[src/rtl/sv_fixed_pkg.sv]
// ============================================================================
//  Module      : sv_fixed_pkg
//  Description : Shared constants, slice offsets, FSM encoding and helpers for
//                the signed vector / scalar divider.
//                Optional macro SV_DIV_ROUND_EN adds one guard quotient bit so
//                the result can be rounded half-up instead of truncated.
//  Revision    : 1.0 - initial release
// ============================================================================
`default_nettype none

package sv_fixed_pkg;

    localparam int FRAC_BITS = 10;
    localparam int INT_BITS  = 8;
    localparam int MAG_W     = INT_BITS + FRAC_BITS;   // 18
    localparam int COMP_W    = 1 + MAG_W;              // 19
    localparam int VEC_W     = 3 * COMP_W;             // 57

    localparam logic [MAG_W-1:0] MAG_MAX = 18'h3FFFF;

    // Component slice offsets inside the packed vector {x, y, z}
    localparam int X_LSB = 2 * COMP_W;
    localparam int Y_LSB = COMP_W;
    localparam int Z_LSB = 0;

`ifdef SV_DIV_ROUND_EN
    localparam int GUARD_BITS = 1;
`else
    localparam int GUARD_BITS = 0;
`endif

    // Numerator is {magnitude, FRAC_BITS (+guard) zeros}; one quotient bit
    // per numerator bit, so the iteration count equals the numerator width.
    localparam int DIV_ITERS = MAG_W + FRAC_BITS + GUARD_BITS;

    typedef enum logic [2:0] {
        IDLE  = 3'd0,
        SETUP = 3'd1,
        ITER  = 3'd2,
        STORE = 3'd3,
        DONE  = 3'd4
    } state_t;

    // Low bit position of component c (0 = x, 1 = y, 2 = z)
    function automatic logic [5:0] comp_lsb(input logic [1:0] c);
        case (c)
            2'd0:    return 6'(X_LSB);
            2'd1:    return 6'(Y_LSB);
            default: return 6'(Z_LSB);
        endcase
    endfunction

endpackage

`default_nettype wire

[src/rtl/signed_vector_scalar_divider_if.sv]
// ============================================================================
//  Module      : signed_vector_scalar_divider_if
//  Description : Input and output valid/ready channels of the divider.
//                master : producer/consumer side (drives in_*, out_ready)
//                slave  : divider side (drives in_ready, out_*, div_by_zero)
//  Revision    : 1.0 - initial release
// ============================================================================
`default_nettype none

interface signed_vector_scalar_divider_if;
    import sv_fixed_pkg::*;

    logic              in_valid;
    logic              in_ready;
    logic [VEC_W-1:0]  in_vector;
    logic [COMP_W-1:0] in_scalar;
    logic              out_valid;
    logic              out_ready;
    logic [VEC_W-1:0]  out_vector;
    logic              div_by_zero;

    modport master (
        output in_valid, in_vector, in_scalar, out_ready,
        input  in_ready, out_valid, out_vector, div_by_zero
    );

    modport slave (
        input  in_valid, in_vector, in_scalar, out_ready,
        output in_ready, out_valid, out_vector, div_by_zero
    );

endinterface

`default_nettype wire

[src/rtl/sv_div_core.sv]
// ============================================================================
//  Module      : sv_div_core
//  Description : Unsigned radix-2 restoring divider, one quotient bit per
//                cycle, MSB first. The quotient is shifted into the numerator
//                register as numerator bits are consumed.
//  Ports       : clk, rst        - clock, async active-high reset
//                start_i         - load operands (ignored divisor==0 check is
//                                  the caller's job)
//                dividend_i      - ITERS-bit numerator
//                divisor_i       - DEN_W-bit nonzero divisor
//                busy_o          - iterations in progress
//                last_o          - final iteration happens on this edge
//                quotient_o      - quotient, valid after last_o
//  Revision    : 1.0 - initial release
// ============================================================================
`default_nettype none

module sv_div_core
    import sv_fixed_pkg::*;
#(
    parameter int ITERS = DIV_ITERS,
    parameter int DEN_W = MAG_W
) (
    input  logic             clk,
    input  logic             rst,
    input  logic             start_i,
    input  logic [ITERS-1:0] dividend_i,
    input  logic [DEN_W-1:0] divisor_i,
    output logic             busy_o,
    output logic             last_o,
    output logic [ITERS-1:0] quotient_o
);

    localparam int CNT_W = $clog2(ITERS);

    logic             busy_q;
    logic [CNT_W-1:0] iter_q;
    logic [DEN_W-1:0] rem_q;
    logic [DEN_W-1:0] den_q;
    logic [ITERS-1:0] quo_q;

    logic [DEN_W:0]   w_shifted;
    logic [DEN_W+1:0] w_trial;
    logic             w_qbit;
    logic [DEN_W-1:0] w_rem_next;
    logic             w_unused_trial;

    // The remainder is always below the divisor, so after the shift it is
    // below 2*divisor and the reduced remainder fits back in DEN_W bits.
    assign w_shifted      = {rem_q, quo_q[ITERS-1]};
    assign w_trial        = {1'b0, w_shifted} - {2'b00, den_q};
    assign w_qbit         = ~w_trial[DEN_W+1];
    assign w_rem_next     = w_qbit ? w_trial[DEN_W-1:0] : w_shifted[DEN_W-1:0];
    assign w_unused_trial = w_trial[DEN_W];

    always_ff @(posedge clk or posedge rst) begin
        if (rst) begin
            busy_q <= 1'b0;
            iter_q <= '0;
            rem_q  <= '0;
            den_q  <= '0;
            quo_q  <= '0;
        end else if (start_i) begin
            busy_q <= 1'b1;
            iter_q <= CNT_W'(ITERS - 1);
            rem_q  <= '0;
            den_q  <= divisor_i;
            quo_q  <= dividend_i;
        end else if (busy_q) begin
            rem_q  <= w_rem_next;
            quo_q  <= {quo_q[ITERS-2:0], w_qbit};
            iter_q <= iter_q - 1'b1;
            if (iter_q == '0) begin
                busy_q <= 1'b0;
            end
        end
    end

    assign busy_o     = busy_q;
    assign last_o     = busy_q && (iter_q == '0);
    assign quotient_o = quo_q;

endmodule

`default_nettype wire

[src/rtl/signed_vector_scalar_divider.sv]
// ============================================================================
//  Module      : signed_vector_scalar_divider
//  Description : Divides each 19-bit sign-magnitude component (s.8.10) of a
//                packed {x, y, z} vector by one sign-magnitude scalar, using
//                one time-shared restoring divider. Handles sign, saturation,
//                divide-by-zero and the valid/ready handshakes.
//                Optional macro SV_DIV_ROUND_EN: round half-up via one guard
//                quotient bit (one extra iteration per component).
//  Ports       : clk  - rising-edge clock
//                rst  - asynchronous active-high reset
//                bus  - slave side of signed_vector_scalar_divider_if
//                       (in_valid/in_ready/in_vector/in_scalar,
//                        out_valid/out_ready/out_vector/div_by_zero)
//  Revision    : 1.0 - initial release
// ============================================================================
`default_nettype none

module signed_vector_scalar_divider
    import sv_fixed_pkg::*;
(
    input  logic                          clk,
    input  logic                          rst,
    signed_vector_scalar_divider_if.slave bus
);

    state_t             state_q, state_d;
    logic [1:0]         comp_q, comp_d;
    logic [VEC_W-1:0]   vec_q, vec_d;
    logic [COMP_W-1:0]  scal_q, scal_d;
    logic [VEC_W-1:0]   res_q, res_d;

    logic               w_core_start;
    logic               w_core_busy;
    logic               w_core_last;
    logic [DIV_ITERS-1:0] w_quo;

    logic [5:0]         w_lsb;
    logic [COMP_W-1:0]  w_dividend;
    logic [MAG_W-1:0]   w_div_mag;
    logic               w_dz;
    logic [DIV_ITERS-1:0] w_num;
    logic [DIV_ITERS-1:0] w_q_full;
    logic               w_sat;
    logic [MAG_W-1:0]   w_mag_res;
    logic               w_sign_res;
    logic [COMP_W-1:0]  w_comp_res;
    logic               w_unused_busy;

    // ------------------------------------------------------------------
    // Current component operands
    // ------------------------------------------------------------------
    assign w_lsb      = comp_lsb(comp_q);
    assign w_dividend = vec_q[w_lsb +: COMP_W];
    assign w_div_mag  = w_dividend[MAG_W-1:0];
    assign w_dz       = (scal_q[MAG_W-1:0] == '0);
    assign w_num      = {w_div_mag, {(FRAC_BITS + GUARD_BITS){1'b0}}};

    sv_div_core #(
        .ITERS (DIV_ITERS),
        .DEN_W (MAG_W)
    ) u_core (
        .clk        (clk),
        .rst        (rst),
        .start_i    (w_core_start),
        .dividend_i (w_num),
        .divisor_i  (scal_q[MAG_W-1:0]),
        .busy_o     (w_core_busy),
        .last_o     (w_core_last),
        .quotient_o (w_quo)
    );

    assign w_unused_busy = w_core_busy;

    // ------------------------------------------------------------------
    // Result formatting for the component being stored
    // ------------------------------------------------------------------
`ifdef SV_DIV_ROUND_EN
    // Drop the guard bit and add it back in: round half-up. Done before the
    // saturation test so a value rounding up to 2^18 still saturates.
    assign w_q_full = {1'b0, w_quo[DIV_ITERS-1:1]}
                    + {{(DIV_ITERS-1){1'b0}}, w_quo[0]};
`else
    assign w_q_full = w_quo;
`endif

    assign w_sat = |w_q_full[DIV_ITERS-1:MAG_W];

    always_comb begin
        w_mag_res = w_q_full[MAG_W-1:0];
        if (w_dz) begin
            w_mag_res = (w_div_mag != '0) ? MAG_MAX : '0;
        end else if (w_sat) begin
            w_mag_res = MAG_MAX;
        end
    end

    // No negative zero: a zero magnitude always carries a positive sign.
    assign w_sign_res = (w_mag_res != '0) && (w_dividend[COMP_W-1] ^ scal_q[COMP_W-1]);
    assign w_comp_res = {w_sign_res, w_mag_res};

    // ------------------------------------------------------------------
    // Sequencing FSM
    // ------------------------------------------------------------------
    always_ff @(posedge clk or posedge rst) begin
        if (rst) begin
            state_q <= IDLE;
            comp_q  <= '0;
            vec_q   <= '0;
            scal_q  <= '0;
            res_q   <= '0;
        end else begin
            state_q <= state_d;
            comp_q  <= comp_d;
            vec_q   <= vec_d;
            scal_q  <= scal_d;
            res_q   <= res_d;
        end
    end

    always_comb begin
        state_d      = state_q;
        comp_d       = comp_q;
        vec_d        = vec_q;
        scal_d       = scal_q;
        res_d        = res_q;
        w_core_start = 1'b0;

        unique case (state_q)
            IDLE: begin
                if (bus.in_valid) begin
                    vec_d   = bus.in_vector;
                    scal_d  = bus.in_scalar;
                    comp_d  = 2'd0;
                    res_d   = '0;
                    state_d = SETUP;
                end
            end
            SETUP: begin
                // A zero divisor leaves the core idle and passes through
                // ITER for a single cycle, giving 3 cycles per component.
                w_core_start = ~w_dz;
                state_d      = ITER;
            end
            ITER: begin
                if (w_dz || w_core_last) begin
                    state_d = STORE;
                end
            end
            STORE: begin
                res_d[w_lsb +: COMP_W] = w_comp_res;
                if (comp_q < 2'd2) begin
                    comp_d  = comp_q + 2'd1;
                    state_d = SETUP;
                end else begin
                    state_d = DONE;
                end
            end
            DONE: begin
                if (bus.out_ready) begin
                    state_d = IDLE;
                end
            end
            default: state_d = IDLE;
        endcase
    end

    // ------------------------------------------------------------------
    // Outputs: the result bus only shows completed vectors
    // ------------------------------------------------------------------
    assign bus.in_ready    = (state_q == IDLE) && !rst;
    assign bus.out_valid   = (state_q == DONE);
    assign bus.out_vector  = (state_q == DONE) ? res_q : '0;
    assign bus.div_by_zero = (state_q == DONE) && w_dz;

endmodule

`default_nettype wire

[src/flat_wrapper.sv]
// flat-port wrapper written by rule: the top's interface ports become plain ports
module signed_vector_scalar_divider_flat import sv_fixed_pkg::*;
  (clk, rst, bus_in_valid, bus_in_vector, bus_in_scalar, bus_out_ready, bus_in_ready, bus_out_valid, bus_out_vector, bus_div_by_zero);
  signed_vector_scalar_divider_if bus_i ();
  input  logic clk;
  input  logic rst;
  input wire logic [$bits(bus_i.in_valid)-1:0] bus_in_valid;
  input wire logic [$bits(bus_i.in_vector)-1:0] bus_in_vector;
  input wire logic [$bits(bus_i.in_scalar)-1:0] bus_in_scalar;
  input wire logic [$bits(bus_i.out_ready)-1:0] bus_out_ready;
  output wire logic [$bits(bus_i.in_ready)-1:0] bus_in_ready;
  output wire logic [$bits(bus_i.out_valid)-1:0] bus_out_valid;
  output wire logic [$bits(bus_i.out_vector)-1:0] bus_out_vector;
  output wire logic [$bits(bus_i.div_by_zero)-1:0] bus_div_by_zero;
  assign bus_i.in_valid = bus_in_valid;
  assign bus_i.in_vector = bus_in_vector;
  assign bus_i.in_scalar = bus_in_scalar;
  assign bus_i.out_ready = bus_out_ready;
  assign bus_in_ready = bus_i.in_ready;
  assign bus_out_valid = bus_i.out_valid;
  assign bus_out_vector = bus_i.out_vector;
  assign bus_div_by_zero = bus_i.div_by_zero;
  signed_vector_scalar_divider u_core (.clk(clk), .rst(rst), .bus(bus_i));
endmodule
[config.mk]
export PLATFORM = asap7
export DESIGN_NAME = signed_vector_scalar_divider_flat
export DESIGN_NICKNAME = d
export VERILOG_FILES = /design/src/rtl/sv_fixed_pkg.sv /design/src/rtl/signed_vector_scalar_divider_if.sv /design/src/rtl/sv_div_core.sv /design/src/rtl/signed_vector_scalar_divider.sv /design/src/flat_wrapper.sv
export SDC_FILE = /design/constraint.sdc
export NUM_CORES = 1
export LEC_CHECK = 0
export ABC_AREA = 0
export BUFFER_PORTS_ARGS = -buffer_cell BUFx2_ASAP7_75t_R
export CORE_ASPECT_RATIO = 0.7
export CORE_MARGIN = 1
export CORE_UTILIZATION = 60
export CORNER = BC
export CTS_CLUSTER_SIZE = 28
export DETAILED_ROUTE_END_ITERATION = 10
export GPL_TIMING_DRIVEN = 0
export PLACE_DENSITY = 0.93
export SLEW_MARGIN = 30
export SYNTH_ARGS = -nofsm -noshare
export SYNTH_HDL_FRONTEND = slang
export SYNTH_HIERARCHICAL = 1
export SYNTH_MINIMUM_KEEP_SIZE = 0
export SYNTH_SLANG_ARGS = --single-unit
[constraint.sdc]
# times in ps, capacitances in fF
create_clock -name clk -period 1195 [get_ports clk]
set_input_delay 358.5 -clock clk [delete_from_list [all_inputs] [get_ports clk]]
set_output_delay 358.5 -clock clk [all_outputs]
set_load 1 [all_outputs]
[asap7_excerpts/config.mk]
# Excerpt of asap7/config.mk
# The design's config.mk overrides what is set with ?=.
export DONT_USE_CELLS          = *x1p*_ASAP7* *xp*_ASAP7*
export DONT_USE_CELLS          += SDF* ICG*
export IO_PLACER_H             ?= M4
export IO_PLACER_V             ?= M5
export PLACE_DENSITY ?= 0.60
export MIN_ROUTING_LAYER       ?= M2
export MIN_CLK_ROUTING_LAYER   ?= M4
export MAX_ROUTING_LAYER       ?= M7
[asap7_excerpts/tech.lef]
# Excerpt of asap7/lef/asap7_tech_1x_201209.lef
LAYER M1
  TYPE ROUTING ;
  DIRECTION VERTICAL ;
  PITCH 0.036 ;
  WIDTH 0.018 ;
END M1
LAYER M2
  TYPE ROUTING ;
  DIRECTION HORIZONTAL ;
  WIDTH 0.018 ;
  PITCH 0.045 0.036 ;
END M2
LAYER M3
  TYPE ROUTING ;
  DIRECTION VERTICAL ;
  PITCH 0.036 ;
  WIDTH 0.018 ;
END M3
LAYER M4
  TYPE ROUTING ;
  DIRECTION HORIZONTAL ;
  PITCH 0.048 ;
  WIDTH 0.024 ;
END M4
LAYER M5
  TYPE ROUTING ;
  DIRECTION VERTICAL ;
  PITCH 0.048 ;
  WIDTH 0.024 ;
END M5
LAYER M6
  TYPE ROUTING ;
  DIRECTION HORIZONTAL ;
  PITCH 0.064 ;
  WIDTH 0.032 ;
END M6
LAYER M7
  TYPE ROUTING ;
  DIRECTION VERTICAL ;
  PITCH 0.064 ;
  WIDTH 0.032 ;
  TYPE ROUTING ;
  DIRECTION VERTICAL ;
END M7
# Excerpt of asap7/lef/asap7sc7p5t_28_R_1x_220121a.lef
SITE asap7sc7p5t
  CLASS CORE ;
  SIZE 0.054 BY 0.270 ;
END asap7sc7p5t
[asap7_excerpts/setRC.tcl]
# Excerpt of asap7/setRC.tcl
# kohm/um and fF/um, for estimates until the routed wires are extracted.
set_layer_rc -layer M2 -resistance 4.62311E-02 -capacitance 1.84542E-01
set_layer_rc -layer M3 -resistance 3.63251E-02 -capacitance 1.53955E-01
set_layer_rc -layer M4 -resistance 2.03083E-02 -capacitance 1.89434E-01
set_layer_rc -layer M5 -resistance 1.93005E-02 -capacitance 1.71593E-01
set_layer_rc -layer M6 -resistance 1.18619E-02 -capacitance 1.76146E-01
set_layer_rc -layer M7 -resistance 1.25311E-02 -capacitance 1.47030E-01
set_wire_rc -signal -resistance 3.23151E-02 -capacitance 1.73323E-01
set_wire_rc -clock -resistance 5.13971E-02 -capacitance 1.44549E-01
[asap7_excerpts/cells.lib]
/* An excerpt, not the whole library; the values are those that the flow read. Cells: for some kinds
   of gate, the type with the most instances after synthesis of the first run. It also covers part
   of the worst setup path after layout of the first run. Some of that path's arcs have their delay
   table, with only the index points near the path's slews and loads. Further tables are examples,
   with their first few index points only. All files have the units and conditions of the first.
   Everything else is left out. */
/* asap7/lib/NLDM/asap7sc7p5t_INVBUF_RVT_FF_nldm_220122.lib.gz */
library (asap7sc7p5t_INVBUF_RVT_FF_nldm_211120) {
  delay_model : table_lookup;
  capacitive_load_unit (1,ff);
  leakage_power_unit : "1pW";
  time_unit : "1ps";
  voltage_unit : "1V";
  nom_temperature : 0;
  nom_voltage : 0.77;
  operating_conditions (PVT_0P77V_0C) {
    process : 1;
    temperature : 0;
    voltage : 0.77;
  }
  lu_table_template (delay_template_7x7_x1) {
    variable_1 : input_net_transition;
    variable_2 : total_output_net_capacitance;
  }
  cell (BUFx16f_ASAP7_75t_R) {
    area : 0.32076;
    pin (Y) {
      direction : output;
      function : "A";
      max_capacitance : 737.28;
      timing () {
        related_pin : "A";
        timing_sense : positive_unate;
        timing_type : combinational;
        cell_rise (delay_template_7x7_x1) {
          index_1 ("80, 160, 320");
          index_2 ("23.04, 46.08, 92.16");
          values ( \
            "31.6045, 36.6105, 45.7797", \
            "38.506, 43.7962, 52.9194", \
            "46.8634, 52.4107, 61.8639" \
          );
        }
      }
    }
    pin (A) {
      direction : input;
      capacitance : 2.5975;
    }
  }
  cell (BUFx2_ASAP7_75t_R) {
    area : 0.0729;
    pin (Y) {
      direction : output;
      function : "A";
      max_capacitance : 92.16;
      timing () {
        related_pin : "A";
        timing_sense : positive_unate;
        timing_type : combinational;
        cell_rise (delay_template_7x7_x1) {
          index_1 ("5, 10, 20");
          index_2 ("1.44, 2.88, 5.76");
          values ( \
            "12.833, 15.1458, 19.2469", \
            "14.375, 16.6819, 20.7855", \
            "17.1077, 19.4002, 23.4934" \
          );
        }
        cell_fall (delay_template_7x7_x1) {
          index_1 ("5, 10");
          index_2 ("2.88, 5.76");
          values ( \
            "15.6055, 19.421", \
            "17.2451, 21.0313" \
          );
        }
      }
    }
    pin (A) {
      direction : input;
      capacitance : 0.577042;
    }
  }
  cell (INVx1_ASAP7_75t_R) {
    area : 0.04374;
    leakage_power () {
      value : 32.6162;
    }
    pin (Y) {
      direction : output;
      function : "!A";
      max_capacitance : 46.08;
    }
    pin (A) {
      direction : input;
      capacitance : 0.683716;
    }
  }
  cell (INVx3_ASAP7_75t_R) {
    area : 0.0729;
    pin (Y) {
      direction : output;
      function : "!A";
      max_capacitance : 92.16;
      timing () {
        related_pin : "A";
        timing_sense : negative_unate;
        timing_type : combinational;
        cell_rise (delay_template_7x7_x1) {
          index_1 ("5, 10, 20");
          index_2 ("23.04, 46.08");
          values ( \
            "23.5217, 43.7981", \
            "25.1597, 45.4934", \
            "28.7518, 48.9035" \
          );
        }
      }
    }
    pin (A) {
      direction : input;
      capacitance : 1.95945;
    }
  }
}
/* asap7/lib/NLDM/asap7sc7p5t_OA_RVT_FF_nldm_211120.lib.gz */
library (asap7sc7p5t_OA_RVT_FF_nldm_211120) {
  cell (OA21x2_ASAP7_75t_R) {
    area : 0.10206;
    leakage_power () {
      value : 118.393;
    }
    pin (Y) {
      direction : output;
      function : "(A1 * B) + (A2 * B)";
      max_capacitance : 92.16;
    }
    pin (A1) {
      direction : input;
      capacitance : 0.618357;
    }
    pin (A2) {
      direction : input;
      capacitance : 0.64849;
    }
    pin (B) {
      direction : input;
      capacitance : 0.636321;
    }
  }
}
/* asap7/lib/NLDM/asap7sc7p5t_SIMPLE_RVT_FF_nldm_211120.lib.gz */
library (asap7sc7p5t_SIMPLE_RVT_FF_nldm_250407) {
  lu_table_template (delay_template_7x7) {
    variable_1 : input_net_transition;
    variable_2 : total_output_net_capacitance;
  }
  cell (AND3x1_ASAP7_75t_R) {
    area : 0.08748;
    pin (Y) {
      direction : output;
      function : "(A * B * C)";
      max_capacitance : 46.08;
      timing () {
        related_pin : "B";
        timing_sense : positive_unate;
        timing_type : combinational;
        cell_rise (delay_template_7x7) {
          index_1 ("20, 40");
          index_2 ("0.72, 1.44, 2.88");
          values ( \
            "19.5793, 22.1907, 26.653", \
            "22.2795, 24.9614, 29.5257" \
          );
        }
      }
    }
    pin (A) {
      direction : input;
      capacitance : 0.653322;
    }
    pin (B) {
      direction : input;
      capacitance : 0.612447;
    }
    pin (C) {
      direction : input;
      capacitance : 0.645417;
    }
  }
  cell (NAND2x1_ASAP7_75t_R) {
    area : 0.08748;
    cell_leakage_power : 73.0228;
    leakage_power () {
      value : 73.0228;
    }
    pin (Y) {
      direction : output;
      function : "(!A) + (!B)";
      max_capacitance : 46.08;
    }
    pin (A) {
      direction : input;
      capacitance : 1.07898;
    }
    pin (B) {
      direction : input;
      capacitance : 1.08055;
    }
  }
  cell (NOR2x1_ASAP7_75t_R) {
    area : 0.08748;
    cell_leakage_power : 45.8729;
    leakage_power () {
      value : 45.8729;
    }
    pin (Y) {
      direction : output;
      function : "(!A * !B)";
      max_capacitance : 46.08;
    }
    pin (A) {
      direction : input;
      capacitance : 1.08944;
    }
    pin (B) {
      direction : input;
      capacitance : 1.10419;
    }
  }
}
/* asap7/lib/NLDM/asap7sc7p5t_SEQ_RVT_FF_nldm_220123.lib */
library (asap7sc7p5t_SEQ_RVT_FF_nldm_220123) {
  power_lut_template (passive_power_template_7x1) {
    variable_1 : input_transition_time;
  }
  cell (DFFASRHQNx1_ASAP7_75t_R) {
    area : 0.37908;
    leakage_power () {
      value : 190.671;
    }
    pin (QN) {
      direction : output;
      function : "IQN";
      max_capacitance : 46.08;
    }
    pin (CLK) {
      direction : input;
      capacitance : 0.503152;
      internal_power () {
        when : "(!D * !RESETN * !SETN * !QN)";
        rise_power (passive_power_template_7x1) {
          index_1 ("5, 10, 20");
          values ( \
            "0.3345, 0.32966, 0.324972" \
          );
        }
      }
    }
    pin (D) {
      direction : input;
      capacitance : 0.623429;
    }
    pin (RESETN) {
      direction : input;
      capacitance : 0.802909;
    }
    pin (SETN) {
      direction : input;
      capacitance : 1.16446;
    }
    ff (IQN,IQNN) {
      clear : "!SETN";
      clocked_on : "CLK";
      next_state : "!D";
      preset : "!RESETN";
    }
  }
}
Yosys cells after proc, flatten, opt, wreduce, memory -nomap -nowiden
Index checks and enable logic that the tools add are counted.
{"block": "classes", "addsub": 4, "order_cmp": 1, "eq_ne": 9, "shifts": 3, "n_mux": 27, "bitwise": 3, "reduce_logical": 19}
{"cell": "2-to-1 mux 57 bit", "n": 2}
{"cell": "case mux 57 bit (2 select lines)", "n": 1}
{"cell": "2-to-1 mux 18 bit", "n": 6}
{"cell": "bitwise mux 57 bit", "n": 1}
{"cell": "variable shift 19 x 8 -> 57 bit (first input constant)", "n": 1}
{"cell": "variable part select 19 x 8 -> 57 bit", "n": 1}
{"cell": "variable part select 57 x 7 -> 19 bit", "n": 1}
{"cell": "2-to-1 mux 28 bit", "n": 2}
{"cell": "nonzero test 18 bit", "n": 2}
{"cell": "subtractor 19 x 18 -> 20 bit", "n": 1}
{"cell": "logical NOT 18 bit", "n": 1}
{"cell": "case mux 3 bit (5 select lines)", "n": 1}
{"cell": "2-to-1 mux 3 bit", "n": 4}
{"cell": "case mux 6 bit (2 select lines)", "n": 1}
{"cell": "2-to-1 mux 5 bit", "n": 2}
{"cell": "OR reduction 10 bit", "n": 1}
{"cell": "negation 6 -> 8 bit", "n": 1}
{"cell": "== test 3 x 2 -> 1 bit (second input constant)", "n": 2}
{"cell": "AND reduction 3 bit", "n": 2}
{"cell": "logical NOT 5 bit", "n": 1}
{"cell": "subtractor 5 x 1 -> 5 bit (second input constant)", "n": 1}
{"cell": "logical AND 1 bit", "n": 4}
{"cell": "2-to-1 mux 1 bit", "n": 4}
{"cell": "2-to-1 mux 2 bit", "n": 2}
{"cell": "other kinds (16)", "n": 21}
{"block": "totals", "ff_bits": 208, "out_inout_bits": 60}

Depth between registers and ports, before layout
Gate-level depths: netlist of the first run.
{"block": "depth", "ltp_word": 11, "depth_mapped": 11}

Modules after synthesis
The synthesis of the first run kept the hierarchy.
{"mod": "signed_vector_scalar_divider", "n_inst": 1, "cells_each": 725, "area_per_inst_um2": 105.311, "seq_area_each_um2": 52.313}
{"mod": "sv_div_core", "n_inst": 1, "cells_each": 511, "area_per_inst_um2": 68.293, "seq_area_each_um2": 26.536}

Worst setup path before layout of the first run
OpenSTA, ideal clock, no wires.
{"block": "synth_timing", "kind": "input port to output port", "start": "in rst", "end": "out bus_in_ready", "arrival_ps": 708.4, "t_required_ps": 836.5, "path_slack_ps": 128.1, "path_stages": 2, "cell_sequence": "INVx1 AND3x1"}
{"block": "synth_between", "elab_chain_len": 2}
{"element": "from (decl)", "line_no": "flat_wrapper.sv:6", "text": "input logic rst;"}
{"element": "logical NOT 1 bit (no source line)"}
{"element": "logical AND 1 bit", "line_no": "signed_vector_scalar_divider.sv:170", "text": "assign bus.in_ready = (state_q == IDLE) && !rst;"}
{"element": "to (decl)", "line_no": "flat_wrapper.sv:11", "text": "output wire logic [$bits(bus_i.in_ready)-1:0] bus_in_ready;"}
No other way between the ends.

Worst setup path after layout of the first run
Ends and elaborated chain as after synthesis.

The excerpt's cells in the synthesized netlist of the first run
{"lib_cell": "DFFASRHQNx1", "n": 208, "total_area_um2": 78.849}
{"lib_cell": "OA21x2", "n": 141, "total_area_um2": 14.390}
{"lib_cell": "INVx1", "n": 137, "total_area_um2": 5.992}
{"lib_cell": "NAND2x1", "n": 135, "total_area_um2": 11.810}
{"lib_cell": "NOR2x1", "n": 80, "total_area_um2": 6.998}
{"lib_cell": "BUFx2", "n": 78, "total_area_um2": 5.686}
{"lib_cell": "AND3x1", "n": 25, "total_area_um2": 2.187}
{"lib_cell": "types not in the excerpt (31)", "n": 432, "total_area_um2": 47.691}
{"lib_cell": "total", "n": 1236, "total_area_um2": 173.604}

Slew, load and delay along the final worst setup path of the first run
Extracted parasitics: loads include the wires, and delays are computed at the effective capacitance, not at the whole load.
{"block": "layout_launch", "kind": "input port to output port", "port_arrival_ps": 358.5}
{"lib_cell": "BUFx2", "pins": "A to Y", "edge_in_out": "fall to fall", "wire_delay_in_ps": 0.1, "input_slew_ps": 0.2, "fanout": 2, "load_cap_fF": 3.59, "cell_delay_ps": 14.9, "t_out_ps": 373.4}
{"lib_cell": "INVx3", "pins": "A to Y", "edge_in_out": "fall to rise", "wire_delay_in_ps": 0.2, "input_slew_ps": 12.6, "fanout": 38, "load_cap_fF": 37.17, "cell_delay_ps": 31.7, "t_out_ps": 405.4}
{"lib_cell": "BUFx16f", "pins": "A to Y", "edge_in_out": "rise to rise", "wire_delay_in_ps": 11.4, "input_slew_ps": 90.4, "fanout": 42, "load_cap_fF": 42.74, "cell_delay_ps": 30.7, "t_out_ps": 447.5}
{"lib_cell": "AND3x1", "pins": "B to Y", "edge_in_out": "rise to rise", "wire_delay_in_ps": 8.1, "input_slew_ps": 38.3, "fanout": 1, "load_cap_fF": 1.25, "cell_delay_ps": 23.9, "t_out_ps": 479.5}
{"lib_cell": "BUFx2", "pins": "A to Y", "edge_in_out": "rise to rise", "wire_delay_in_ps": 0.2, "input_slew_ps": 12.8, "fanout": 1, "load_cap_fF": 1.18, "cell_delay_ps": 14.7, "t_out_ps": 494.4}
{"block": "layout_path_end", "arrival_ps": 494.5, "t_required_ps": 836.5, "path_slack_ps": 342.0}

==> results.sh, run 1 <==
export IMPL_status="finished, final reports clean"
export IMPL_tightest_slew_ps=93.3
export IMPL_slew_violations=0
export IMPL_first_iter_violations=443
export IMPL_final_hold_viol_count=0
export IMPL_cts_buffers=24
export IMPL_wl_m3_um=1770
export IMPL_cts_max_level=1
export IMPL_vias=13000
export IMPL_leakage_nw=107
export IMPL_port_buffers=139
export IMPL_r2r_setup_slack_ps=872
export IMPL_initial_core_util_pct=60.9
export IMPL_cp_start_kind="input port"
export IMPL_grt_pass1_wl_um=5990
export IMPL_crit_type="input port to output pin"
export IMPL_most_common_layout_cells="BUFx2, DFFASRHQNx1, TIEHIx1, OA21x2"
export IMPL_hp_class="flip-flop to flip-flop"
export IMPL_max_slew_margin_rel_pct=70.8
export IMPL_worst_ir_drop_vdd_mv=2.53
export IMPL_clk_latency_ps=72
export IMPL_min_period_ps=853
export IMPL_n_antenna_cell=0
export IMPL_setup_ws_ps=342
export IMPL_yosys_warnings=34
export IMPL_ys_types=38
export IMPL_placed_cell_area_um2=198
export IMPL_postCtsSetupBuffers=0
export IMPL_final_common_cell="BUFx2"
export IMPL_clockBufferDepth=3
export IMPL_cap_viol_max_count=0
export IMPL_syn_inst=1236
export IMPL_synthesis_area_um2=174
export IMPL_cts_root_buffer="BUFx4"
export IMPL_grt_pass1_vias=11700
export IMPL_syn_area_per_cell_um2=0.140
export IMPL_crit_required_ps=837
export IMPL_startpoint="rst"
export IMPL_wl_m2_um=1240
export IMPL_critPathMaxFanout=42
export IMPL_fmax_mhz=1170
export IMPL_clock_sinks=208
export IMPL_syn2layout_area_growth_pct=17.5
export IMPL_dr_wl_m4_um=691
export IMPL_setup_violations=0
export IMPL_skew_ps=4.95
export IMPL_drive_gt1_share_pct=38.2
export IMPL_io_pins=140
export IMPL_yosysSeqAreaShare_pct=45.4
export IMPL_synth_comb_area_leader="compound AO/OA/AOI/OAI gates"
export IMPL_cp_arrival_ps=495
export IMPL_dieHeight_um=16.2
export IMPL_cts_tree="done"
export IMPL_coreArea_um2=285
export IMPL_final_nets=1702
export IMPL_synth_xor_area_share_pct=2.87
export IMPL_die_area_um2=362
export IMPL_fin_area_um2=204
export IMPL_routedWlPerCell_um=2.19
export IMPL_clk_pin_slew_ps=13
export IMPL_drcViolationCount=0
export IMPL_grt_usage_pct=12.6
export IMPL_gr_total_overflow=0
export IMPL_viasPerCell=7.50
export IMPL_r2r_start="u_core/scal_q[14]"
export IMPL_drt_wl_total_um=3810
export IMPL_rows=52
export IMPL_die_w_um=22.3
export IMPL_first_pass_iters=4
export IMPL_min_from="u_core/vec_q[31]"
export IMPL_power_share_clock_pct=13.8
export IMPL_synth_compound_area_share_pct=22.2
export IMPL_pwr_share_comb_pct=51.7
export IMPL_dp_hpwl_um=2970
export IMPL_fin_crit_sh_pct=71.4
export IMPL_post_cts_resized=0
export IMPL_sw_frac_of_total_pct=37.1
export IMPL_fin_tns_setup_ps=0
export IMPL_intPower_w=0.00101
export IMPL_grt_setup_unrepaired="false"
export IMPL_synth_seq_cells=208
export IMPL_pwr_share_seq_pct=34.5
export IMPL_place_gp_congestion=0.579
export IMPL_grt_max_degree=43
export IMPL_hold_buffers=0
export IMPL_dp_worst_setup_slack_ps=344
export IMPL_switchingPower_w=0.000594
export IMPL_num_fill_cells=1288
export IMPL_synthAdderAreaFrac_pct=0.798
export IMPL_critPathCaptureType="output pin"
export IMPL_synthSimpleGateAreaFrac_pct=21.5
export IMPL_antenna_left=0
export IMPL_p_per_area_nw_per_um2=7850
logic make-up after synthesis:
family,Yosys count
AOI/OAI and AO/OA,352
xor gates and xnor gates,31
adders and majority gates,10
buffers and inverters,219
DFF,208
other,3
and+or+nand+nor,413
power by group through the flow:
| stage | clock network [W] | logic (W) | registers, W |
|---|---|---|---|
| finish | 0.000221 | 0.000828 | 0.000552 |
| global route | 0.000229 | 0.000858 | 0.000558 |
| CTS | 0.000221 | 0.000821 | 0.000551 |
| detailed placement | 0 | 0.000818 | 0.000556 |
| global placement | 0 | 0.000801 | 0.000556 |
| floorplan | 0 | 0.000730 | 0.000543 |
critical path, cell delays in order:
cell and delay [ps]:
BUFx2 15, INVx3 32, BUFx16f 31, AND3x1 24, BUFx2 15
sequential cells by signal (all words and copies together), names as in the netlist:
signal / flops
u_core/u_core/den_q: 18
u_core/res_q: 57
u_core/u_core/quotient_o: 28
u_core/vec_q: 57
u_core/u_core/iter_q: 5
u_core/state_q: 3
u_core/u_core/busy_o: 1
u_core/u_core/rem_q: 18
u_core/scal_q: 19
u_core/comp_q: 2
layout make-up:
class	count	area, um^2	area share, %
Multi-Input combinational cell	806	82.2	40.3
Sequential cell	208	78.8	38.7
Timing Repair Buffer	144	11.7	5.75
Tie cell	218	9.54	4.67
Buffer	82	6.39	3.13
Inverter	137	6.04	2.96
Clock buffer	37	5.98	2.93
Tap cell	104	3.03	1.49
Clock inverter	2	0.175	0.0858
per-layer routing:
layer | up-vias | share of wire, % | track usage [%]
M3 | 1321 | 47 | 24.6
M1 | 4688 | - | -
M5 | 0 | 2.8 | 2.08
M4 | 131 | 18 | 3.55
M6 | 0 | 0 | 0
M7 | - | 0 | 0
M2 | 6899 | 33 | 31.7
metrics by stage:
| step | util (%) | std cells | total power (W) | hold WS (ps) |
|---|---|---|---|---|
| after floorplan | - | 1451 | 0.00127 | 46.6 |
| after global placement | 68.8 | 1694 | 0.00136 | 48.1 |
| after detailed placement | 69.4 | 1699 | 0.00137 | 49.2 |
| after CTS | 71.6 | 1738 | 0.00159 | 49.7 |
| after global routing | 71.6 | 1738 | 0.00165 | 49.9 |
| final | 71.6 | 1738 | 0.00160 | 49.4 |
cells in the mapped netlist:
| master | number | area [um^2] |
|---|---|---|
| DFFASRHQNx1 | 208 | 78.8 |
| OA21x2 | 141 | 14.4 |
| INVx1 | 137 | 5.99 |
| NAND2x1 | 135 | 11.8 |
| NOR2x1 | 80 | 7.00 |
| BUFx2 | 78 | 5.69 |
| OR2x2 | 75 | 6.56 |
| OA211x2 | 58 | 6.77 |
| AO21x1 | 57 | 4.99 |
| OAI21x1 | 39 | 4.55 |
| AND2x2 | 30 | 2.62 |
| AND3x1 | 25 | 2.19 |
| XNOR2x2 | 24 | 3.85 |
| OR4x1 | 21 | 2.14 |
| AND4x1 | 20 | 2.04 |
| AO221x1 | 16 | 2.33 |
| OR3x1 | 14 | 1.22 |
| AO22x1 | 12 | 1.57 |
| AO22x2 | 11 | 1.60 |
| MAJx2 | 9 | 1.18 |
| AOI21x1 | 7 | 0.816 |
| AO32x1 | 6 | 0.700 |
| XOR2x2 | 6 | 0.962 |
| AND5x1 | 4 | 0.467 |
| AOI211x1 | 3 | 0.525 |
| BUFx6f | 3 | 0.437 |
| OR5x1 | 3 | 0.350 |
| AOI22x1 | 2 | 0.292 |
| OR3x2 | 2 | 0.204 |
| TIEHIx1 | 2 | 0.0875 |
| AND4x2 | 1 | 0.117 |
| AND5x2 | 1 | 0.292 |
| BUFx12f | 1 | 0.262 |
| FAx1 | 1 | 0.204 |
| NAND3x1 | 1 | 0.160 |
| NOR3x1 | 1 | 0.160 |
| TIELOx1 | 1 | 0.0437 |
| XNOR2x1 | 1 | 0.175 |
path summary, 6_finish.rpt:
path | endpoint | depth (start not counted)
worst min-delay path | u_core/vec_q[31] | 2
max in group asynchronous | u_core/scal_q[11] | 5
worst min register to register | u_core/vec_q[31] | 2
worst max-delay path | bus_in_ready | 5
worst max register to register | u_core/u_core/den_q[11] | 10
min in group asynchronous | u_core/u_core/rem_q[14] | 2
No activity file was read; power rests on OpenSTA's default activity.
==> run 2, diff against run 1 <==
Settings changed: ABC_AREA 0 to 1, PLACE_DENSITY 0.93 to 0.92.
Clock period 1195 ps to 860 ps, I/O delays scaled along.
==> results.sh, run 2 <==
export IMPL_yosys_warnings=34
export IMPL_final_cells=1884
export IMPL_antenna_left=0
export IMPL_hp_class="flip-flop to flip-flop"
export IMPL_n_antenna_cell=0
export IMPL_setup_ws_ps=129
export IMPL_min_period_ps=731
export IMPL_vias=13400
export IMPL_fin_crit_sh_pct=85.0
export IMPL_fmax_mhz=1370
export IMPL_post_cts_resized=0
export IMPL_clk_pin_slew_ps=12
export IMPL_synth_top_area_share_pct=43.6
export IMPL_grt_usage_pct=12.5
export IMPL_wl_m2_um=1290
export IMPL_grt_max_degree=45
export IMPL_syn_area_per_cell_um2=0.131
export IMPL_yosys_top_cells_count="INVx1, DFFASRHQNx1, NOR2x1"
export IMPL_status="finished, final reports clean"
export IMPL_coreArea_um2=296
export IMPL_cts_buffers=24
export IMPL_yosysTopAreaCell="DFFASRHQNx1"
export IMPL_synth_async_reset_ratio_pct=100
export IMPL_cts_root_buffer="BUFx4"
export IMPL_syn_inst=1377
export IMPL_first_iter_violations=368
export IMPL_clock_sinks=208
export IMPL_grt_pass1_wl_um=6180
export IMPL_drt_wl_total_um=3900
export IMPL_synthesis_area_um2=181
export IMPL_p_per_area_nw_per_um2=11600
export IMPL_setup_violations=0
export IMPL_io_pins=140
export IMPL_port_buffers=138
export IMPL_most_common_layout_cells="INVx1, DFFASRHQNx1, TIEHIx1, BUFx2, NOR2x1"
export IMPL_clockBufferDepth=3
export IMPL_syn2layout_area_growth_pct=17.3
export IMPL_ys_types=42
export IMPL_die_w_um=22.8
export IMPL_yosysSeqAreaShare_pct=43.6
export IMPL_cp_arrival_ps=473
export IMPL_cap_viol_max_count=0
export IMPL_max_slew_margin_rel_pct=73.4
export IMPL_grt_setup_unrepaired="false"
export IMPL_leakage_nw=108
export IMPL_viasPerCell=7.09
export IMPL_critPathCaptureType="output pin"
export IMPL_initial_core_util_pct=61.2
export IMPL_drcViolationCount=0
export IMPL_crit_required_ps=602
export IMPL_skew_ps=6.95
export IMPL_tightest_slew_ps=85.1
export IMPL_dp_worst_setup_slack_ps=166
export IMPL_final_common_cell="INVx1"
export IMPL_postCtsSetupBuffers=0
export IMPL_grt_pass1_vias=12200
export IMPL_cp_start_kind="input port"
export IMPL_final_nets=1842
export IMPL_yosys_most_used_dff="DFFASRHQNx1"
export IMPL_crit_type="input port to output pin"
export IMPL_fin_tns_setup_ps=0
export IMPL_first_pass_iters=4
export IMPL_dieHeight_um=16.5
export IMPL_die_area_um2=376
export IMPL_dp_hpwl_um=3090
export IMPL_gr_total_overflow=0
export IMPL_cts_max_level=1
export IMPL_synth_most_common_cell="INVx1"
export IMPL_yosys_top_cells_area="DFFASRHQNx1, NOR2x1, NAND2x1, INVx1, AO21x1"
export IMPL_slew_violations=0
export IMPL_rows=53
export IMPL_worst_ir_drop_vdd_mv=3.75
export IMPL_drive_gt1_share_pct=27.9
export IMPL_synth_seq_cells=208
export IMPL_routedWlPerCell_um=2.07
export IMPL_wl_m3_um=1820
export IMPL_clk_latency_ps=74
export IMPL_hold_buffers=0
export IMPL_highest_layer="M5"
export IMPL_place_inst=1841
export IMPL_final_hold_viol_count=0
export IMPL_place_gp_congestion=0.594
export IMPL_power_w=0.00246
export IMPL_dr_wl_m4_um=689
export IMPL_critPathMaxFanout=44
export IMPL_cts_tree="done"
[run 2: cell count changes after synthesis, sizes merged, moves of 23 or more]
cell | before | now
INV | 137 | 246
OA21 | 141 | 46
AND2 | 30 | 114
AO21 | 57 | 134
NOR2 | 80 | 152
OR2 | 75 | 6
OA211 | 58 | 1
AND3 | 25 | 66
OAI21 | 39 | 65
AOI21 | 7 | 30
[run 2: area by class of cell]
class | count | area, um^2
buffer | 65 | 5.37
clock buffer | 40 | 6.66
clock inverter | 3 | 0.467
fill | 1252 | 83.6
inverter | 246 | 11.1
multi-input combinational | 855 | 85.6
sequential | 208 | 78.8
tap | 106 | 3.09
tie | 218 | 9.54
timing repair buffer | 143 | 11.7
[run 2: cell families (layout without fill, tap and decap cells)]
group | after synthesis | after routing | synth area share (%)
AO/OA/AOI/OAI | 327 | 327 | 19.2
XOR/XNOR | 26 | 26 | 2.33
adder cells (fa/ha/maj) | 3 | 3 | 0.258
buffers and inverters | 311 | 497 | 9.09
flip-flops | 208 | 208 | 43.6
other | 3 | 218 | 0.0725
AND/OR/NAND/NOR | 499 | 499 | 25.4
[run 2: worst paths after layout]
path | endpoint | cells after the start | slack, ps | startpoint
max | bus_in_ready | 7 | 129 | rst
min | u_core/u_core/iter_q[0] | 1 | 43 | u_core/u_core/iter_q[0]
max reg2reg | u_core/u_core/rem_q[5] | 12 | 513 | u_core/scal_q[10]
min reg2reg | u_core/u_core/iter_q[0] | 1 | 43 | u_core/u_core/iter_q[0]
max in group asynchronous | u_core/scal_q[12] | 5 | 517 | rst
min in group asynchronous | u_core/res_q[6] | 2 | 200 | rst
[run 2: power by group]
| part | switching (W) | internal (W) | total [W] |
|---|---|---|---|
| Sequential | 0.000119 | 0.000606 | 0.000725 |
| Combinational | 0.000796 | 0.000606 | 0.00140 |
| Clock | 0.000135 | 0.000202 | 0.000337 |
[run 2: critical path, stage by stage]
cell and delay [ps]:
BUFx2 14, INVx3 20, BUFx16f 32, BUFx16f 27, BUFx16f 24, AND2x2 26, BUFx2 14
[run 2: metrics by stage]
stage	utilization (%)	hold WS, ps	cell area, um^2
global route	71.7	45.0	212
global placement	68.8	40.9	204
finish	71.7	43.3	212
floorplan	-	39.6	190
detailed placement	69.3	42.7	205
CTS	71.7	43.5	212
[run 2: routing by layer]
layer / vias to the layer above / GRT usage (%)
M7: - / 0
M6: 0 / 0
M5: 0 / 2.22
M4: 119 / 3.79
M3: 1287 / 23.6
M2: 7078 / 32.4
M1: 4882 / -
==> run 3, diff against run 2 <==
Settings changed: CORE_MARGIN 1 to 2, PLACE_DENSITY 0.92 to 0.93, SYNTH_HIERARCHICAL 1 to not set, SYNTH_MINIMUM_KEEP_SIZE 0 to not set.
==> results.sh, run 3 <==
export IMPL_gr_total_overflow=0
export IMPL_grt_max_degree=75
export IMPL_place_inst=1713
export IMPL_synth_top_area_share_pct=45.2
export IMPL_critPathTopFamily="buffers and inverters"
export IMPL_pwr_share_seq_pct=42.9
export IMPL_n_antenna_cell=0
export IMPL_critPathCaptureType="output pin"
export IMPL_min_from="u_core.scal_q[5]"
export IMPL_skew_ps=6.39
export IMPL_grt_setup_unrepaired="false"
export IMPL_synth_most_common_cell="DFFASRHQNx1"
export IMPL_io_pins=140
export IMPL_min_period_ps=677
export IMPL_dieHeight_um=18.3
export IMPL_m3_usage_pct=20.7
export IMPL_place_gp_congestion=0.600
export IMPL_cpPeakStageDelay_ps=34
export IMPL_first_iter_violations=331
export IMPL_placed_cell_area_um2=197
export IMPL_rr_worst_depth=11
export IMPL_p_per_area_nw_per_um2=2810
export IMPL_cts_buffers=24
export IMPL_synthesis_area_um2=174
export IMPL_die_w_um=24.4
export IMPL_tightest_slew_ps=143
export IMPL_grt_usage_pct=10.6
export IMPL_r2r_start="u_core.comp_q[1]"
export IMPL_final_nets=1716
export IMPL_drive_gt1_share_pct=30.0
export IMPL_startpoint="rst"
export IMPL_cts_root_buffer="BUFx4"
export IMPL_cp_depth=5
export IMPL_clockBufferDepth=3
export IMPL_most_common_layout_cells="DFFASRHQNx1, TIEHIx1, BUFx2, INVx1, NAND2x1"
export IMPL_crit_type="input port to output pin"
export IMPL_post_cts_resized=0
export IMPL_grt_busiest_layer="M2"
export IMPL_coreArea_um2=285
export IMPL_final_hold_viol_count=0
export IMPL_syn_inst=1262
export IMPL_crit_required_ps=602
export IMPL_viasPerCell=7.30
export IMPL_synth_async_reset_ratio_pct=100
export IMPL_grtUsagem4_pct=3.50
export IMPL_dp_worst_setup_slack_ps=205
export IMPL_yosysSeqAreaShare_pct=45.2
export IMPL_drt_wl_total_um=3980
export IMPL_first_pass_iters=4
export IMPL_fin_util_pct=71.3
export IMPL_port_buffers=138
export IMPL_cp_start_kind="input port"
export IMPL_fmax_mhz=1480
export IMPL_cp_arrival_ps=419
export IMPL_grt_pass1_wl_um=6170
export IMPL_cts_tree="done"
export IMPL_fin_crit_sh_pct=78.7
export IMPL_rows=52
export IMPL_hp_class="flip-flop to flip-flop"
export IMPL_max_slew_margin_rel_pct=55.5
export IMPL_hold_buffers=0
export IMPL_yosysTopAreaCell="DFFASRHQNx1"
export IMPL_cts_max_level=1
export IMPL_use_m2_pct=25.5
export IMPL_ys_types=41
export IMPL_drcViolationCount=0
export IMPL_yosys_top_cells_area="DFFASRHQNx1, NAND2x1, AND2x2, NOR2x1, INVx1"
export IMPL_critical_path_most_common_cell="BUFx2"
export IMPL_switchingPower_w=0.000145
export IMPL_status="finished, final reports clean"
export IMPL_antenna_left=0
export IMPL_sw_frac_of_total_pct=25.5
export IMPL_vias=12800
export IMPL_final_cells=1753
export IMPL_pwr_share_comb_pct=4.8
export IMPL_syn2layout_area_growth_pct=16.5
export IMPL_power_share_clock_pct=52.3
export IMPL_fin_area_um2=203
export IMPL_postCtsSetupBuffers=0
export IMPL_worst_ir_drop_vdd_mv=1.36
export IMPL_synth_seq_cells=208
export IMPL_setup_ws_ps=183
export IMPL_crit_end="bus_in_ready"
export IMPL_intPower_w=0.000426
export IMPL_routedWlPerCell_um=2.27
export IMPL_initial_core_util_pct=61.2
export IMPL_slew_violations=0
export IMPL_yosys_warnings=1
export IMPL_yosys_top_cells_count="DFFASRHQNx1, INVx1, NAND2x1"
export IMPL_r2r_setup_slack_ps=563
export IMPL_clock_sinks=208
export IMPL_critPathMaxFanout=69
export IMPL_cpMaxStageDelayCell="AND2x2"
export IMPL_hold_slack_ps=39.0
export IMPL_crit_chain="BUFx2 > INVx6 > BUFx16f > AND2x2 > BUFx2"
export IMPL_yosys_most_used_dff="DFFASRHQNx1"
export IMPL_dp_hpwl_um=3120
export IMPL_setup_violations=0
export IMPL_leakage_nw=119
export IMPL_cap_viol_max_count=0
export IMPL_grt_pass1_vias=11600
export IMPL_syn_area_per_cell_um2=0.138
export IMPL_clk_pin_slew_ps=12
export IMPL_crit_buf_inv=4
export IMPL_clk_latency_ps=73
export IMPL_die_area_um2=445
export IMPL_timing_rr_end="u_core.res_q[24]"
run 3: cell count changes after synthesis, sizes merged, moves of 5 or more:
cell	previous run	this run
OAI21	65	56
AND3	66	56
AO22	6	15
OA21	46	59
AND2	114	96
INV	246	183
NAND2	142	171
XOR2	19	14
NOR2	152	96
AO221	22	9
AO21	134	88
AO32	15	46
XNOR2	7	14
run 3: logic make-up after synthesis:
kind of cell / after synthesis / share of synthesized area, %
XOR/XNOR: 28 / 2.57
AO/OA/AOI/OAI: 311 / 19.5
flip-flops: 208 / 45.2
AND/OR/NAND/NOR: 458 / 24.5
other: 1 / 0.0251
adder cells (fa/ha/maj): 5 / 0.418
buffers and inverters: 251 / 7.75
run 3: worst reg2reg max path, stage by stage (launching register included):
cell and delay (ps):
DFFASRHQNx1 51, INVx2 20, NOR2x2 18, BUFx3 25, AOI211x1 30, NAND2x1 20, NOR2x1 15, NAND3x2 25
NAND2x2 18, BUFx12f 20, NAND2x2 18, AO32x2 23
run 3: worst min-delay path by stage:
stage | endpoint | depth (start not counted)
after global placement | u_core.u_core.den_q[5] | 1
after floorplan | u_core.u_core.den_q[5] | 1
after detailed placement | u_core.u_core.den_q[0] | 1
after global routing | u_core.u_core.den_q[4] | 1
after CTS | u_core.u_core.den_q[5] | 1
final | u_core.u_core.den_q[5] | 1
run 3: per-layer routing:
layer	wire length, um	up-vias
M1	-	4630
M2	1240	6743
M3	1870	1281
M4	719	141
M5	136	4
M6	1	0
M7	0	-
run 3: cell type report:
cell class,count,area (um^2)
Fill cell,1357,81.8
Tap cell,104,3.03
Tie cell,208,9.10
Multi-Input combinational cell,802,82.0
Clock buffer,40,5.98
Inverter,183,8.14
Buffer,68,5.45
Sequential cell,208,78.8
Timing Repair Buffer,140,10.7
run 3: power groups by stage:
| stage | clock network [W] | registers, W | logic (W) |
|---|---|---|---|
| global route | 0.000311 | 0.000245 | 0.0000292 |
| floorplan | 0 | 0.000252 | 0.0000155 |
| finish | 0.000299 | 0.000245 | 0.0000274 |
| CTS | 0.000299 | 0.000245 | 0.0000268 |
| detailed placement | 0 | 0.000250 | 0.0000267 |
| global placement | 0 | 0.000253 | 0.0000251 |
run 3: per-stage QoR:
stage	setup TNS, ps	power, W
4_1_cts	0	0.000571
5_1_grt	0	0.000585
6_report	0	0.000571
3_5_place_dp	0	0.000277
3_3_place_gp	-17.5	0.000278
2_1_floorplan	0	0.000268
